## src/rtl/div_pkg.sv

```systemverilog
// Shared types and defaults for the run-time integer clock divider controller.
package div_pkg;

  localparam int DIV_CNT_W   = 8;
  localparam int DIV_MIN     = 2;
  localparam int DIV_DEFAULT = 5;

  typedef enum logic [1:0] {
    IDLE = 2'd0,
    RUN  = 2'd1,
    PEND = 2'd2
  } div_state_t;

endpackage

```

## src/rtl/div_period_cnt.sv

```systemverilog
// Period counter: counts 0..div-1 while enabled and flags the wrap cycle.
// clk_out_nxt is combinational; it is the clk_out level for the cycle after this edge.
module div_period_cnt
  import div_pkg::*;
#(
  parameter int CNT_W = DIV_CNT_W
) (
  input  logic             i_clk,
  input  logic             i_rst,
  input  logic             i_en,
  input  logic [CNT_W-1:0] i_div,
  output logic [CNT_W-1:0] o_cnt,
  output logic             o_wrap,
  output logic             o_clk_out_nxt
);

  logic [CNT_W-1:0] r_cnt;
  logic [CNT_W-1:0] w_cnt_nxt;

  assign o_wrap    = i_en && (r_cnt == (i_div - CNT_W'(1)));
  assign w_cnt_nxt = (!i_en || o_wrap) ? '0 : (r_cnt + CNT_W'(1));

  // High for the first floor(div/2) counts of each period.
  assign o_clk_out_nxt = (w_cnt_nxt < (i_div >> 1));
  assign o_cnt         = r_cnt;

  always_ff @(posedge i_clk) begin
    if (!i_rst) begin
      r_cnt <= '0;
    end else begin
      r_cnt <= w_cnt_nxt;
    end
  end

endmodule

```

## src/rtl/div_ratio_ctrl.sv

```systemverilog
// Divider controller: ratio handshake, start/stop FSM and registered clk_out.
// New ratios take effect only at a period wrap; cfg_ready is low while one is pending.
module div_ratio_ctrl
  import div_pkg::*;
#(
  parameter int CNT_W       = DIV_CNT_W,
  parameter int DEFAULT_DIV = DIV_DEFAULT,
  parameter int MIN_DIV     = DIV_MIN
) (
  input  logic             i_clk_in,
  input  logic             i_rst,
  input  logic             i_run_en,
  input  logic             i_cfg_valid,
  input  logic [CNT_W-1:0] i_cfg_div,
  output logic             o_cfg_ready,
  output logic             o_cfg_err,
  output logic [CNT_W-1:0] o_cur_div,
  output logic             o_clk_out,
  output logic             o_tick,
  output logic             o_busy
);

  div_state_t       r_state, w_state_nxt;
  logic [CNT_W-1:0] r_cur_div, w_cur_div_nxt;
  logic [CNT_W-1:0] r_pend_div, w_pend_div_nxt;
  logic             r_stop_req, w_stop_req_nxt;
  logic             r_clk_out, r_cfg_err;

  logic [CNT_W-1:0] w_cnt;
  logic             w_wrap, w_clk_out_nxt, w_cnt_en;
  logic             w_xfer, w_legal, w_accept, w_stop;

  assign w_cnt_en = (r_state != IDLE);

  div_period_cnt #(.CNT_W(CNT_W)) u_cnt (
    .i_clk         (i_clk_in),
    .i_rst         (i_rst),
    .i_en          (w_cnt_en),
    .i_div         (r_cur_div),
    .o_cnt         (w_cnt),
    .o_wrap        (w_wrap),
    .o_clk_out_nxt (w_clk_out_nxt)
  );

  assign o_cfg_ready = (r_state != PEND);
  assign w_xfer      = i_cfg_valid && o_cfg_ready;
  assign w_legal     = (i_cfg_div >= CNT_W'(MIN_DIV));
  assign w_accept    = w_xfer && w_legal;
  // A stop seen in any earlier cycle of the period, or at the wrap edge itself.
  assign w_stop      = r_stop_req || !i_run_en;

  always_comb begin
    w_state_nxt    = r_state;
    w_cur_div_nxt  = r_cur_div;
    w_pend_div_nxt = r_pend_div;
    w_stop_req_nxt = r_stop_req;
    case (r_state)
      IDLE: begin
        w_stop_req_nxt = 1'b0;
        if (w_accept) w_cur_div_nxt = i_cfg_div;
        if (i_run_en) w_state_nxt = RUN;
      end
      RUN: begin
        w_stop_req_nxt = !i_run_en;
        if (w_wrap && w_stop) begin
          w_state_nxt    = IDLE;
          w_stop_req_nxt = 1'b0;
          if (w_accept) w_cur_div_nxt = i_cfg_div;
        end else if (w_accept) begin
          w_pend_div_nxt = i_cfg_div;
          w_state_nxt    = PEND;
        end
      end
      PEND: begin
        w_stop_req_nxt = !i_run_en;
        if (w_wrap) begin
          w_cur_div_nxt = r_pend_div;
          if (w_stop) begin
            w_state_nxt    = IDLE;
            w_stop_req_nxt = 1'b0;
          end else begin
            w_state_nxt = RUN;
          end
        end
      end
      default: begin
        w_state_nxt    = IDLE;
        w_stop_req_nxt = 1'b0;
      end
    endcase
  end

  always_ff @(posedge i_clk_in) begin
    if (!i_rst) begin
      r_state    <= IDLE;
      r_cur_div  <= CNT_W'(DEFAULT_DIV);
      r_pend_div <= '0;
      r_stop_req <= 1'b0;
      r_clk_out  <= 1'b0;
      r_cfg_err  <= 1'b0;
    end else begin
      r_state    <= w_state_nxt;
      r_cur_div  <= w_cur_div_nxt;
      r_pend_div <= w_pend_div_nxt;
      r_stop_req <= w_stop_req_nxt;
      r_clk_out  <= (w_state_nxt != IDLE) && w_clk_out_nxt;
      r_cfg_err  <= w_xfer && !w_legal;
    end
  end

  assign o_cfg_err = r_cfg_err;
  assign o_cur_div = r_cur_div;
  assign o_clk_out = r_clk_out;
  assign o_tick    = w_wrap;
  assign o_busy    = (r_state != IDLE);

  a_idle_cnt_zero: assert property (@(posedge i_clk_in) disable iff (!i_rst)
    (r_state == IDLE) |-> (w_cnt == '0));

endmodule
```

## config.mk

```make
export PLATFORM = asap7
export DESIGN_NAME = div_ratio_ctrl
export DESIGN_NICKNAME = d
export VERILOG_FILES = /design/src/rtl/div_pkg.sv /design/src/rtl/div_period_cnt.sv /design/src/rtl/div_ratio_ctrl.sv
export SDC_FILE = /design/constraint.sdc
export NUM_CORES = 1
export LEC_CHECK = 0
export BUFFER_PORTS_ARGS = -buffer_cell BUFx2_ASAP7_75t_R
export CORE_MARGIN = 1.2
export CORE_UTILIZATION = 43
export CORNER = BC
export CTS_CLUSTER_DIAMETER = 40
export CTS_CLUSTER_SIZE = 24
export DETAILED_ROUTE_END_ITERATION = 10
export SYNTH_ARGS = -nofsm -noshare
export SYNTH_HDL_FRONTEND = slang
export SYNTH_SLANG_ARGS = --single-unit
```

## constraint.sdc

```tcl
# times in ps, capacitances in fF
create_clock -name i_clk_in -period 630 [get_ports i_clk_in]
set_clock_uncertainty 5 [all_clocks]
set_input_delay 94.5 -clock i_clk_in [delete_from_list [all_inputs] [get_ports i_clk_in]]
set_output_delay 94.5 -clock i_clk_in [all_outputs]
set_load 3 [all_outputs]
```

Word-level counts from Yosys, hierarchy flattened
Index checks and enable logic that the tools add are counted.

Bits in registers: 29. Bits of input ports: 12. Output and inout bits: 13. Word-level logic and storage cells: 50.

$add $sub $neg: 2. $lt $le $gt $ge: 2. Equality and inequality tests: 6. Multiplexer cells: 15. Bitwise operators: 1. Reduce and logical (&&, ||, !) cells: 17.

Operators with widths (number): two-way mux 8 bit (4); case mux 8 bit (3 select lines) (1); adder 8 x 1 -> 8 bit (second input constant) (1); == test 8 bit (1); greater-or-equal comparator 8 x 2 -> 1 bit (second input constant) (1); < comparator 8 x 7 -> 1 bit (1); two-way mux 2 bit (4); subtractor 8 x 1 -> 8 bit (second input constant) (1); logical AND 1 bit (6); case mux 2 bit (3 select lines) (1); AND reduction 3 bit (2); two-way mux 1 bit (4); inequality test 2 bit (second input constant) (2); nonzero test 2 bit (2); zero test 1 bit (3); nonzero test 3 bit (1); == test 2 x 1 -> 1 bit (second input constant) (1); == test 2 bit (second input constant) (1); zero test 2 bit (1); logical OR 1 bit (2); inequality test 2 x 1 -> 1 bit (second input constant) (1); case mux 1 bit (2 select lines) (1); inverter 1 bit (1).

Longest topological paths before layout
Gate-level depths: netlist of run 1.

Word-level depth: 8. Mapped depth: 11. Depth with buffers taken out: 9.

By module
Synthesis of run 1 repeated with hierarchy kept, for this count alone.

Cells, all modules: 262. Area total of the unflattened synthesis: 30.676 sq um.

Modules (own cells, without submodules): div_ratio_ctrl (instances 1, cells each 135, area an instance 15.951 sq um); div_period_cnt (instances 1, cells each 127, area an instance 14.726 sq um).

Worst setup path after synthesis of run 1
Ideal clock, no wire load.

Path type: register to output. Start point: register r_cur_div[0], in the netlist o_cur_div[0]. End point: output port o_tick. Data arrival time: 185.6 ps. Required time: 530.5 ps. Path slack: 344.9 ps. Stages on the path, launching flop included: 7. Path buffers: 0. Cells stage by stage: DFFHQNx1 > AND4x2 > AND3x1 > OAI22x1 > OR3x2 > NOR2x1 > AND2x2.

Longest elaborated chain between the ends: 3.

RTL lines: start, declared (line div_ratio_ctrl.sv:24) `logic [CNT_W-1:0] r_cur_div, w_cur_div_nxt;`; start signal, assigned (line div_ratio_ctrl.sv:96) `r_cur_div <= CNT_W'(DEFAULT_DIV);`; start signal, assigned (line div_ratio_ctrl.sv:103) `r_cur_div <= w_cur_div_nxt;`; subtractor 8 x 1 -> 8 bit (line div_period_cnt.sv:20) `assign o_wrap = i_en && (r_cnt == (i_div - CNT_W'(1)));`; == test 8 bit (line div_period_cnt.sv:20); logical AND 1 bit (line div_period_cnt.sv:20); end, declared (line div_ratio_ctrl.sv:19) `output logic o_tick,`.

No other way between the ends.

Worst setup path in the final report of run 1
Start point: register r_cur_div[1], in the netlist o_cur_div[1]. End point: output port o_tick.

Same word-level chain as after synthesis.

==> results of run 1 <==
[sequential cells by signal, indices dropped and copies added, names as in the netlist]
name         cells
o_clk_out        1
o_cfg_err        1
u_cnt.o_cnt      8
r_stop_req       1
r_pend_div       8
r_state          2
o_cur_div        8
[per-layer routing]
metal	global-route usage, %	vias up	part of all wire, %
M7	0	-	0
M1	-	789	-
M4	2.35	20	7.4
M6	0	0	0
M2	14.3	1088	43
M3	11.5	88	47
M5	1.95	0	2.7
[power breakdown]
part           total (mW)  internal (mW)  switching, mW
Combinational      0.0523         0.0257         0.0266
Sequential         0.0839         0.0762        0.00763
Clock              0.0436         0.0173         0.0263
Total               0.180          0.119         0.0605
[per-stage QoR]
stage	instances	setup WS (ps)
6_report	294	272
3_3_place_gp	286	317
2_1_floorplan	218	345
3_5_place_dp	286	316
5_1_grt	294	262
4_1_cts	294	271
[final timing paths]
kind                                  endpoint  cells past startpoint           start  slack, ps
worst max-delay path                    o_tick                      7    o_cur_div[1]        272
worst min register to register  u_cnt.o_cnt[0]                      1  u_cnt.o_cnt[0]         50
worst max register to register       o_clk_out                      8    o_cur_div[1]        320
worst min-delay path            u_cnt.o_cnt[0]                      1  u_cnt.o_cnt[0]         50
[cell type report]
cell class	count	area share [%]
clock buffers	7	1.83
repair buffers	24	5.79
inverters	21	3.04
multi-input cells	154	55.5
clock inverters	1	0.241
flip-flops and latches	29	28.0
well taps	58	5.60
[cells in the final DEF, fill, tap and decap left out, types with 2 or more instances in the layout]
cell and n:
AOI21x1 4, OR2x2 2, OA211x2 20, OR3x1 11
AND4x1 5, OR4x1 2, XNOR2x1 2, AO22x1 2
NAND2x1 25, DFFHQNx1 29, NOR2x1 10, OAI21x1 6
AO21x1 6, INVx1 21, AO221x1 2, AND3x1 12
OA21x2 8, XNOR2x2 7, BUFx2 30, AND2x2 10
XOR2x2 7, OAI22x1 4, AO32x1 2
[kinds of logic (layout without fill, tap and decap cells)]
logic type      count (synthesis)  after routing  synth area share (%)
flops                          29             29                  30.8
compound gates                 57             57                  24.9
xor+xnor                       16             16                  9.45
simple gates                   81             81                  26.7
buf+inv                        35             53                  8.17
==> reports/qor.yml, run 1 <==
sta:
  final-hold-violation-count: 0
  final-setup-viol-count: 0
  max-slew-margin-rel_pct: 64.1
  min_period_over_period_pct: 56.9
  fmax_ghz: 2.79
  period_minus_slack_ps: 358
  worst_pin_slew_ps: 115
  grt_setup_unrepaired: "no"
  report.final.slew_viol_count: 0
  holdWs_ps: 50.2
  setup_tns_ps: 0
critical_path:
  timing.critical_path.cells: "AND4x2, AND3x1, OAI22x1, OR3x2, NOR2x1, AND2x2, BUFx2"
  crit_path_end_kind: "output port"
  data_arrival_time_at_the_worst_slack_endpoint_ps: 259
  worstSetupPathType: "reg -> out"
  cpLargestDelayFamily: "simple AND/OR/NAND/NOR gates"
  cp_num_buf_inv: 1
  setup.worst_path.start_class: "register"
  crit_path_slowest_cell: "DFFHQNx1"
  critPathMaxFanout: 9
  cp.required_ps: 531
  worst_path_largest_cell_delay_ps: 62
finish:
  fin_nets: 247
  multiInputGateArea_sq_um: 16.8
  final_layout_size_suffix_gt1_share_pct: 38.6
  final_util_pct: 48.6
  area_growth_pct: 9.98
  area.sequential_sq_um: 8.46
  fillerInstances: 354
  postLayoutCellArea_sq_um: 30.2
  antennaDiodeCount: 0
drt:
  detail_route.drc_violations: 0
  first_pass_iters: 2
  wirelength_m2_um: 226
  routed_via_density: 6.75
  m3_length_um: 244
  post_drt_wl_per_cell_um: 1.78
  routed_wire_length_on_m4_um: 39
  route.vias.total: 1985
  drt_iter0_markers: 57
  totalWireLength_um: 524
  count_of_nets_left_with_antenna_violations_after_detail_routing: 0
die:
  top_level_ports: 25
  effective_utilization_at_floorplan_pct: 44.2
  core_region_area_sq_um: 62.2
  num_rows: 29
  die_w_um: 10.4
  die_height_um: 10.4
  overall_die_area_sq_um: 108
status:
  run_status: "finished clean"
clock_tree:
  cts_htree_levels: 2
  postCtsSetupRepairBufs: 0
  clk_latency_worst_skew_pair_ps: 37
  tritoncts_clock_tree: "built"
  cts-root-buf: "BUFx2"
  cts.sinks: 29
  clk_pin_slew_ps: 22
  numCtsBuffers: 5
  cts.path.max_buffers: 2
  cts_hold_buffers: 0
  post_cts_resize_count: 0
logic_synthesis:
  dominantRegCellSynth: "DFFHQNx1"
  post-synth-top-area-cell: "DFFHQNx1"
  synthesis.nets: 230
  synth_largest_type_area_fraction_pct: 30.8
  ys.warnings.count: 1
  synth_area_per_cell_sq_um: 0.126
  synth_common_cells: "29 x DFFHQNx1, 25 x NAND2x1, 21 x INVx1"
  syn_inst: 218
  synth_cell_type_count: 32
  ys_seq_elements: 29
  synth-seq-area-share_pct: 30.8
  yosysMostFrequentCell: "DFFHQNx1"
  most_area_consuming_cells_after_synthesis: "DFFHQNx1 31%, OA211x2 8.5%, NAND2x1 8.0%, XNOR2x2 4.1%, XOR2x2 4.1%"
  postSynth.asyncResetShare_pct: 0
  syn-cell-area_sq_um: 27.5
power_and_ir_drop:
  irDropWorstVdd_mv: 1.10
  power_leakage_nw: 19.3
  design_power_total_uw: 180
  cellPowerDensity_nw_per_um2: 5950
grt:
  maximum_number_of_pins_on_one_net_before_global_route_repair: 27
  grt_overflow: 0
  grt.total_usage_pct: 6.18
  first_global_vias: 1826
  first_pass_grt_wire_length_um: 870
flow_run:
  max-cap-violations: 0
hold_path:
  min-delay-path-class: "reg -> reg"
placement:
  port_buffers: 24
  dpl.hpwl_um: 377
  final_weighted_congestion_of_routability_driven_global_placement: 0.543
  placed_area_sq_um: 29.6
(Power assumes the default switching activity.)
==> inputs of run 2 (changes only) <==
- clock period: 630 -> 332 ps (I/O delays scaled with it)
==> run 2 against run 1 <==
  * Non-clock buffer count rose by 6
  * Sequential power up 86%
  * Global-route usage fell by 0.22 points
  * Critical path depth stayed put
  * Via count rose by 0.30%
  * Die area unchanged
  * Register-to-register slack lost 280 ps
  * Combinational power grew 100%
  * Design area rose by 2.9%
  * Critical path type unchanged
==> reports/qor.yml, run 2 (synthesis results as in run 1) <==
status:
  run_status: "finished clean"  # unchanged
finish:
  final_util_pct: 50.0  # was 48.6%
  area_growth_pct: 13.2  # was 9.98%
  fillerInstances: 341  # was 354
  multiInputGateArea_sq_um: 16.8  # unchanged
  commonest_cells_after_routing_fill_and_taps_aside: "29 x BUFx2, 29 x DFFHQNx1, 25 x NAND2x1"  # was 30 x BUFx2, 29 x DFFHQNx1, 25 x NAND2x1
  fin_nets: 253  # was 247
  final_layout_size_suffix_gt1_share_pct: 40.1  # was 38.6%
  antennaDiodeCount: 0  # unchanged
  area.sequential_sq_um: 8.46  # unchanged
die:
  overall_die_area_sq_um: 108  # unchanged
  num_rows: 29  # unchanged
  die_w_um: 10.4  # unchanged
  die_height_um: 10.4  # unchanged
  core_region_area_sq_um: 62.2  # unchanged
  effective_utilization_at_floorplan_pct: 44.2  # unchanged
  top_level_ports: 25  # unchanged
power_and_ir_drop:
  power_leakage_nw: 20.3  # was 19.3 nW
  cellPowerDensity_nw_per_um2: 12300  # was 5950 nW/um^2
  irDropWorstVdd_mv: 3.77  # was 1.10 mV
critical_path:
  cp_num_buf_inv: 1  # unchanged
  crit_path_end_kind: "output port"  # unchanged
  worst_path_largest_cell_delay_ps: 58  # was 62 ps
  cpLargestDelayFamily: "simple AND/OR/NAND/NOR gates"  # unchanged
  setup.worst_path.start_class: "register"  # unchanged
  timing.critical_path.cells: "XNOR2x2, XNOR2x1, OR3x1, OR3x2, NOR2x1, AND2x2, BUFx2"  # was AND4x2, AND3x1, OAI22x1, OR3x2, NOR2x1, AND2x2, BUFx2
  worstSetupPathType: "reg -> out"  # unchanged
  critPathMaxFanout: 7  # was 9
  cp.required_ps: 277  # was 531 ps
  crit_path_slowest_cell: "DFFHQNx1"  # unchanged
  data_arrival_time_at_the_worst_slack_endpoint_ps: 253  # was 259 ps
sta:
  period_minus_slack_ps: 308
  max-slew-margin-rel_pct: 70.1  # was 64.1%
  setup_tns_ps: 0  # unchanged
  final-hold-violation-count: 0  # unchanged
  min_period_over_period_pct: 92.7
  final-setup-viol-count: 0  # unchanged
  fmax_ghz: 3.25
  worst_pin_slew_ps: 95.6  # was 115 ps
  grt_setup_unrepaired: "no"  # unchanged
  report.final.slew_viol_count: 0  # unchanged
grt:
  first_pass_grt_wire_length_um: 837  # was 870 um
  grt.total_usage_pct: 5.97  # was 6.18%
  maximum_number_of_pins_on_one_net_before_global_route_repair: 27  # unchanged
  grt_overflow: 0  # unchanged
  first_global_vias: 1790  # was 1826
clock_tree:
  postCtsSetupRepairBufs: 0  # unchanged
  cts_hold_buffers: 0  # unchanged
  numCtsBuffers: 5  # unchanged
  cts-root-buf: "BUFx2"  # unchanged
  tritoncts_clock_tree: "built"  # unchanged
  clk_pin_slew_ps: 24  # was 22 ps
  clk_latency_worst_skew_pair_ps: 38  # was 37 ps
  cts_htree_levels: 2  # unchanged
  post_cts_resize_count: 0  # unchanged
  cts.path.max_buffers: 2  # unchanged
  cts.sinks: 29  # unchanged
drt:
  routed_via_density: 6.64  # was 6.75
  route.vias.total: 1991  # was 1985
  drt_iter0_markers: 50  # was 57
  totalWireLength_um: 509  # was 524 um
  count_of_nets_left_with_antenna_violations_after_detail_routing: 0  # unchanged
  detail_route.drc_violations: 0  # unchanged
  first_pass_iters: 3  # was 2
  post_drt_wl_per_cell_um: 1.70  # was 1.78 um
placement:
  port_buffers: 24  # unchanged
  dpl.hpwl_um: 383  # was 377 um
  final_weighted_congestion_of_routability_driven_global_placement: 0.544  # was 0.543
hold_path:
  min-delay-path-class: "in -> reg"  # was reg -> reg
flow_run:
  max-cap-violations: 0  # unchanged
==> run 2: cell types whose count changed in the layout (fill, tap and decap cells not counted) <==
cell,change
BUFx3,+6
BUFx2,-1
BUFx24,+1
==> run 2: metal layers <==
| layer | vias to the layer above | global-route usage [%] | wire length [um] |
|---|---|---|---|
| M6 | 0 | 0 | 0 |
| M7 | - | 0 | 0 |
| M4 | 16 | 2.57 | 42 |
| M2 | 1077 | 13.3 | 207 |
| M3 | 97 | 11.5 | 243 |
| M5 | 0 | 1.68 | 15 |
| M1 | 801 | - | - |
==> run 2: worst paths after layout <==
| check | endpoint | from | slack (ps) | cells past startpoint |
|---|---|---|---|---|
| hold reg to reg | u_cnt.o_cnt[0] | u_cnt.o_cnt[0] | 50 | 1 |
| hold / removal | o_cfg_err | i_cfg_valid | 15 | 2 |
| setup reg to reg | o_cur_div[5] | o_cur_div[3] | 36 | 8 |
| setup / recovery | o_tick | o_cur_div[3] | 24 | 7 |
==> run 2: layout make-up <==
class | instances | share of cell area, %
clock inverter | 1 | 0.234
tap | 58 | 5.44
inverter | 21 | 2.95
timing repair buffer | 30 | 7.31
sequential | 29 | 27.2
multi-input combinational | 154 | 53.9
clock buffer | 7 | 2.95
==> run 2: power breakdown <==
part	internal [mW]	leakage (nW)	switching, mW
logic	0.0514	14.8	0.0538
registers	0.145	4.69	0.0114
clock network	0.0689	0.810	0.0515
==> run 2: per-stage QoR <==
stage / setup WS, ps / hold slack, ps / instances / area [sq um] / power, mW
floorplan: 48.3 / 44.3 / 218 / 27.5 / 0.253
global placement: 36.1 / 49.9 / 292 / 30.1 / 0.267
detailed placement: 34.8 / 48.8 / 292 / 30.1 / 0.267
CTS: 22.3 / 14.5 / 300 / 31.1 / 0.384
global route: 12.9 / 12.5 / 300 / 31.1 / 0.395
finish: 24.2 / 14.8 / 300 / 31.1 / 0.382
==> inputs of run 3 (changes only) <==
- clock period: 332 -> 360 ps (I/O delays scaled with it)
==> run 3 against run 2 <==
  * Core utilization is 0.99 points lower
  * Routed wire length is 1.8% higher
  * Clock-buffer cell count is 1 higher
  * Largest power group unchanged
==> reports/qor.yml, run 3 (synthesis results as in run 1) <==
hold_path:
  min-delay-path-class: "in -> reg"  # unchanged
critical_path:
  critPathMaxFanout: 9  # was 7
  cp.required_ps: 301  # was 277 ps
  worstSetupPathType: "reg -> out"  # unchanged
  crit_path_end_kind: "output port"  # unchanged
  data_arrival_time_at_the_worst_slack_endpoint_ps: 261  # was 253 ps
  setup.worst_path.start_class: "register"  # unchanged
grt:
  grt_overflow: 0  # unchanged
  first_pass_grt_wire_length_um: 865  # was 837 um
  maximum_number_of_pins_on_one_net_before_global_route_repair: 27  # unchanged
  first_global_vias: 1841  # was 1790
  grt.total_usage_pct: 6.10  # was 5.97%
placement:
  final_weighted_congestion_of_routability_driven_global_placement: 0.543  # was 0.544
  port_buffers: 24  # unchanged
  dpl.hpwl_um: 379  # was 383 um
clock_tree:
  numCtsBuffers: 5  # unchanged
  cts.sinks: 29  # unchanged
  postCtsSetupRepairBufs: 0  # unchanged
  cts_hold_buffers: 0  # unchanged
  clk_latency_worst_skew_pair_ps: 37  # was 38 ps
  cts-root-buf: "BUFx2"  # unchanged
  tritoncts_clock_tree: "built"  # unchanged
  post_cts_resize_count: 0  # unchanged
  cts_htree_levels: 2  # unchanged
  cts.path.max_buffers: 2  # unchanged
  clk_pin_slew_ps: 23  # was 24 ps
flow_run:
  max-cap-violations: 0  # unchanged
sta:
  final-hold-violation-count: 0  # unchanged
  holdWs_ps: 20.0  # was 14.8 ps
  worst_pin_slew_ps: 108  # was 95.6 ps
  max-slew-margin-rel_pct: 66.2  # was 70.1%
  setup_tns_ps: 0  # unchanged
  report.final.slew_viol_count: 0  # unchanged
  min_period_over_period_pct: 89.0
  grt_setup_unrepaired: "no"  # unchanged
  final-setup-viol-count: 0  # unchanged
  period_minus_slack_ps: 320
  fmax_ghz: 3.12
drt:
  first_pass_iters: 3  # unchanged
  drt_iter0_markers: 45  # was 50
  detail_route.drc_violations: 0  # unchanged
  totalWireLength_um: 518  # was 509 um
  post_drt_wl_per_cell_um: 1.76  # was 1.70 um
  count_of_nets_left_with_antenna_violations_after_detail_routing: 0  # unchanged
  routed_via_density: 6.63  # was 6.64
  route.vias.total: 1949  # was 1991
die:
  top_level_ports: 25  # unchanged
  core_region_area_sq_um: 62.2  # unchanged
  effective_utilization_at_floorplan_pct: 44.2  # unchanged
  overall_die_area_sq_um: 108  # unchanged
  die_height_um: 10.4  # unchanged
  num_rows: 29  # unchanged
  die_w_um: 10.4  # unchanged
status:
  run_status: "finished clean"  # unchanged
power_and_ir_drop:
  power_leakage_nw: 19.6  # was 20.3 nW
  irDropWorstVdd_mv: 1.89  # was 3.77 mV
  cellPowerDensity_nw_per_um2: 11300  # was 12300 nW/um^2
finish:
  most_frequent_standard_cell_in_the_layout_excluding_fill_and_tap_cells: "BUFx2"
  final_layout_size_suffix_gt1_share_pct: 38.6  # was 40.1%
  commonest_cells_after_routing_fill_and_taps_aside: "30 x BUFx2, 29 x DFFHQNx1, 25 x NAND2x1"  # was 29 x BUFx2, 29 x DFFHQNx1, 25 x NAND2x1
  antennaDiodeCount: 0  # unchanged
  area_growth_pct: 11.0  # was 13.2%
  fin_nets: 247  # was 253
  fillerInstances: 355  # was 341
-- run 3: cell types whose count changed in the layout (fill, tap and decap cells not counted), sizes merged --
cell,previous run,this run
BUF,37,32
INV,22,21
-- run 3: critical path, stage by stage, from the launching register on --
cell	delay (ps)
DFFHQNx1	62
AND4x2	38
AND3x1	23
OAI22x1	12
OR3x2	31
NOR2x1	21
AND2x2	19
BUFx2	16
-- run 3: final cells by class --
cell class | instances | area [sq um] | area share [%]
multi-input cells | 154 | 16.8 | 55.0
flip-flops and latches | 29 | 8.46 | 27.7
well taps | 58 | 1.69 | 5.55
repair buffers | 24 | 1.75 | 5.74
inverters | 21 | 0.919 | 3.01
clock buffers | 8 | 0.904 | 2.97
-- run 3: worst paths after layout --
path / to / depth (start not counted) / slack, ps / from
min: o_cfg_err / 2 / 20 / i_cfg_valid
max reg2reg: o_clk_out / 8 / 50 / o_cur_div[1]
max: o_tick / 7 / 40 / o_cur_div[1]
min reg2reg: u_cnt.o_cnt[0] / 1 / 51 / u_cnt.o_cnt[0]
-- run 3: where the power goes --
| group | total [mW] | internal, mW | switching [mW] |
|---|---|---|---|
| Combinational | 0.0918 | 0.0450 | 0.0468 |
| Clock | 0.105 | 0.0595 | 0.0458 |
| Sequential | 0.147 | 0.133 | 0.0133 |
| Total | 0.344 | 0.238 | 0.106 |
-- run 3: metrics by stage --
step | power, mW | utilization (%) | setup slack [ps] | instances | area, sq um
after detailed placement | 0.243 | 47.6 | 48.5 | 286 | 29.6
after floorplan | 0.233 | - | 76.3 | 218 | 27.5
after global routing | 0.354 | 49.1 | 28.1 | 294 | 30.5
final | 0.344 | 49.1 | 39.6 | 294 | 30.5
after CTS | 0.345 | 49.1 | 38.7 | 294 | 30.5
after global placement | 0.243 | 47.6 | 51.6 | 286 | 29.6
-- run 3: layer usage --
| layer | routed length (um) | global-route usage [%] |
|---|---|---|
| M2 | 218 | 13.9 |
| M3 | 245 | 11.5 |
| M4 | 40 | 2.61 |
| M5 | 13 | 1.68 |
| M6 | 0 | 0 |
| M7 | 0 | 0 |
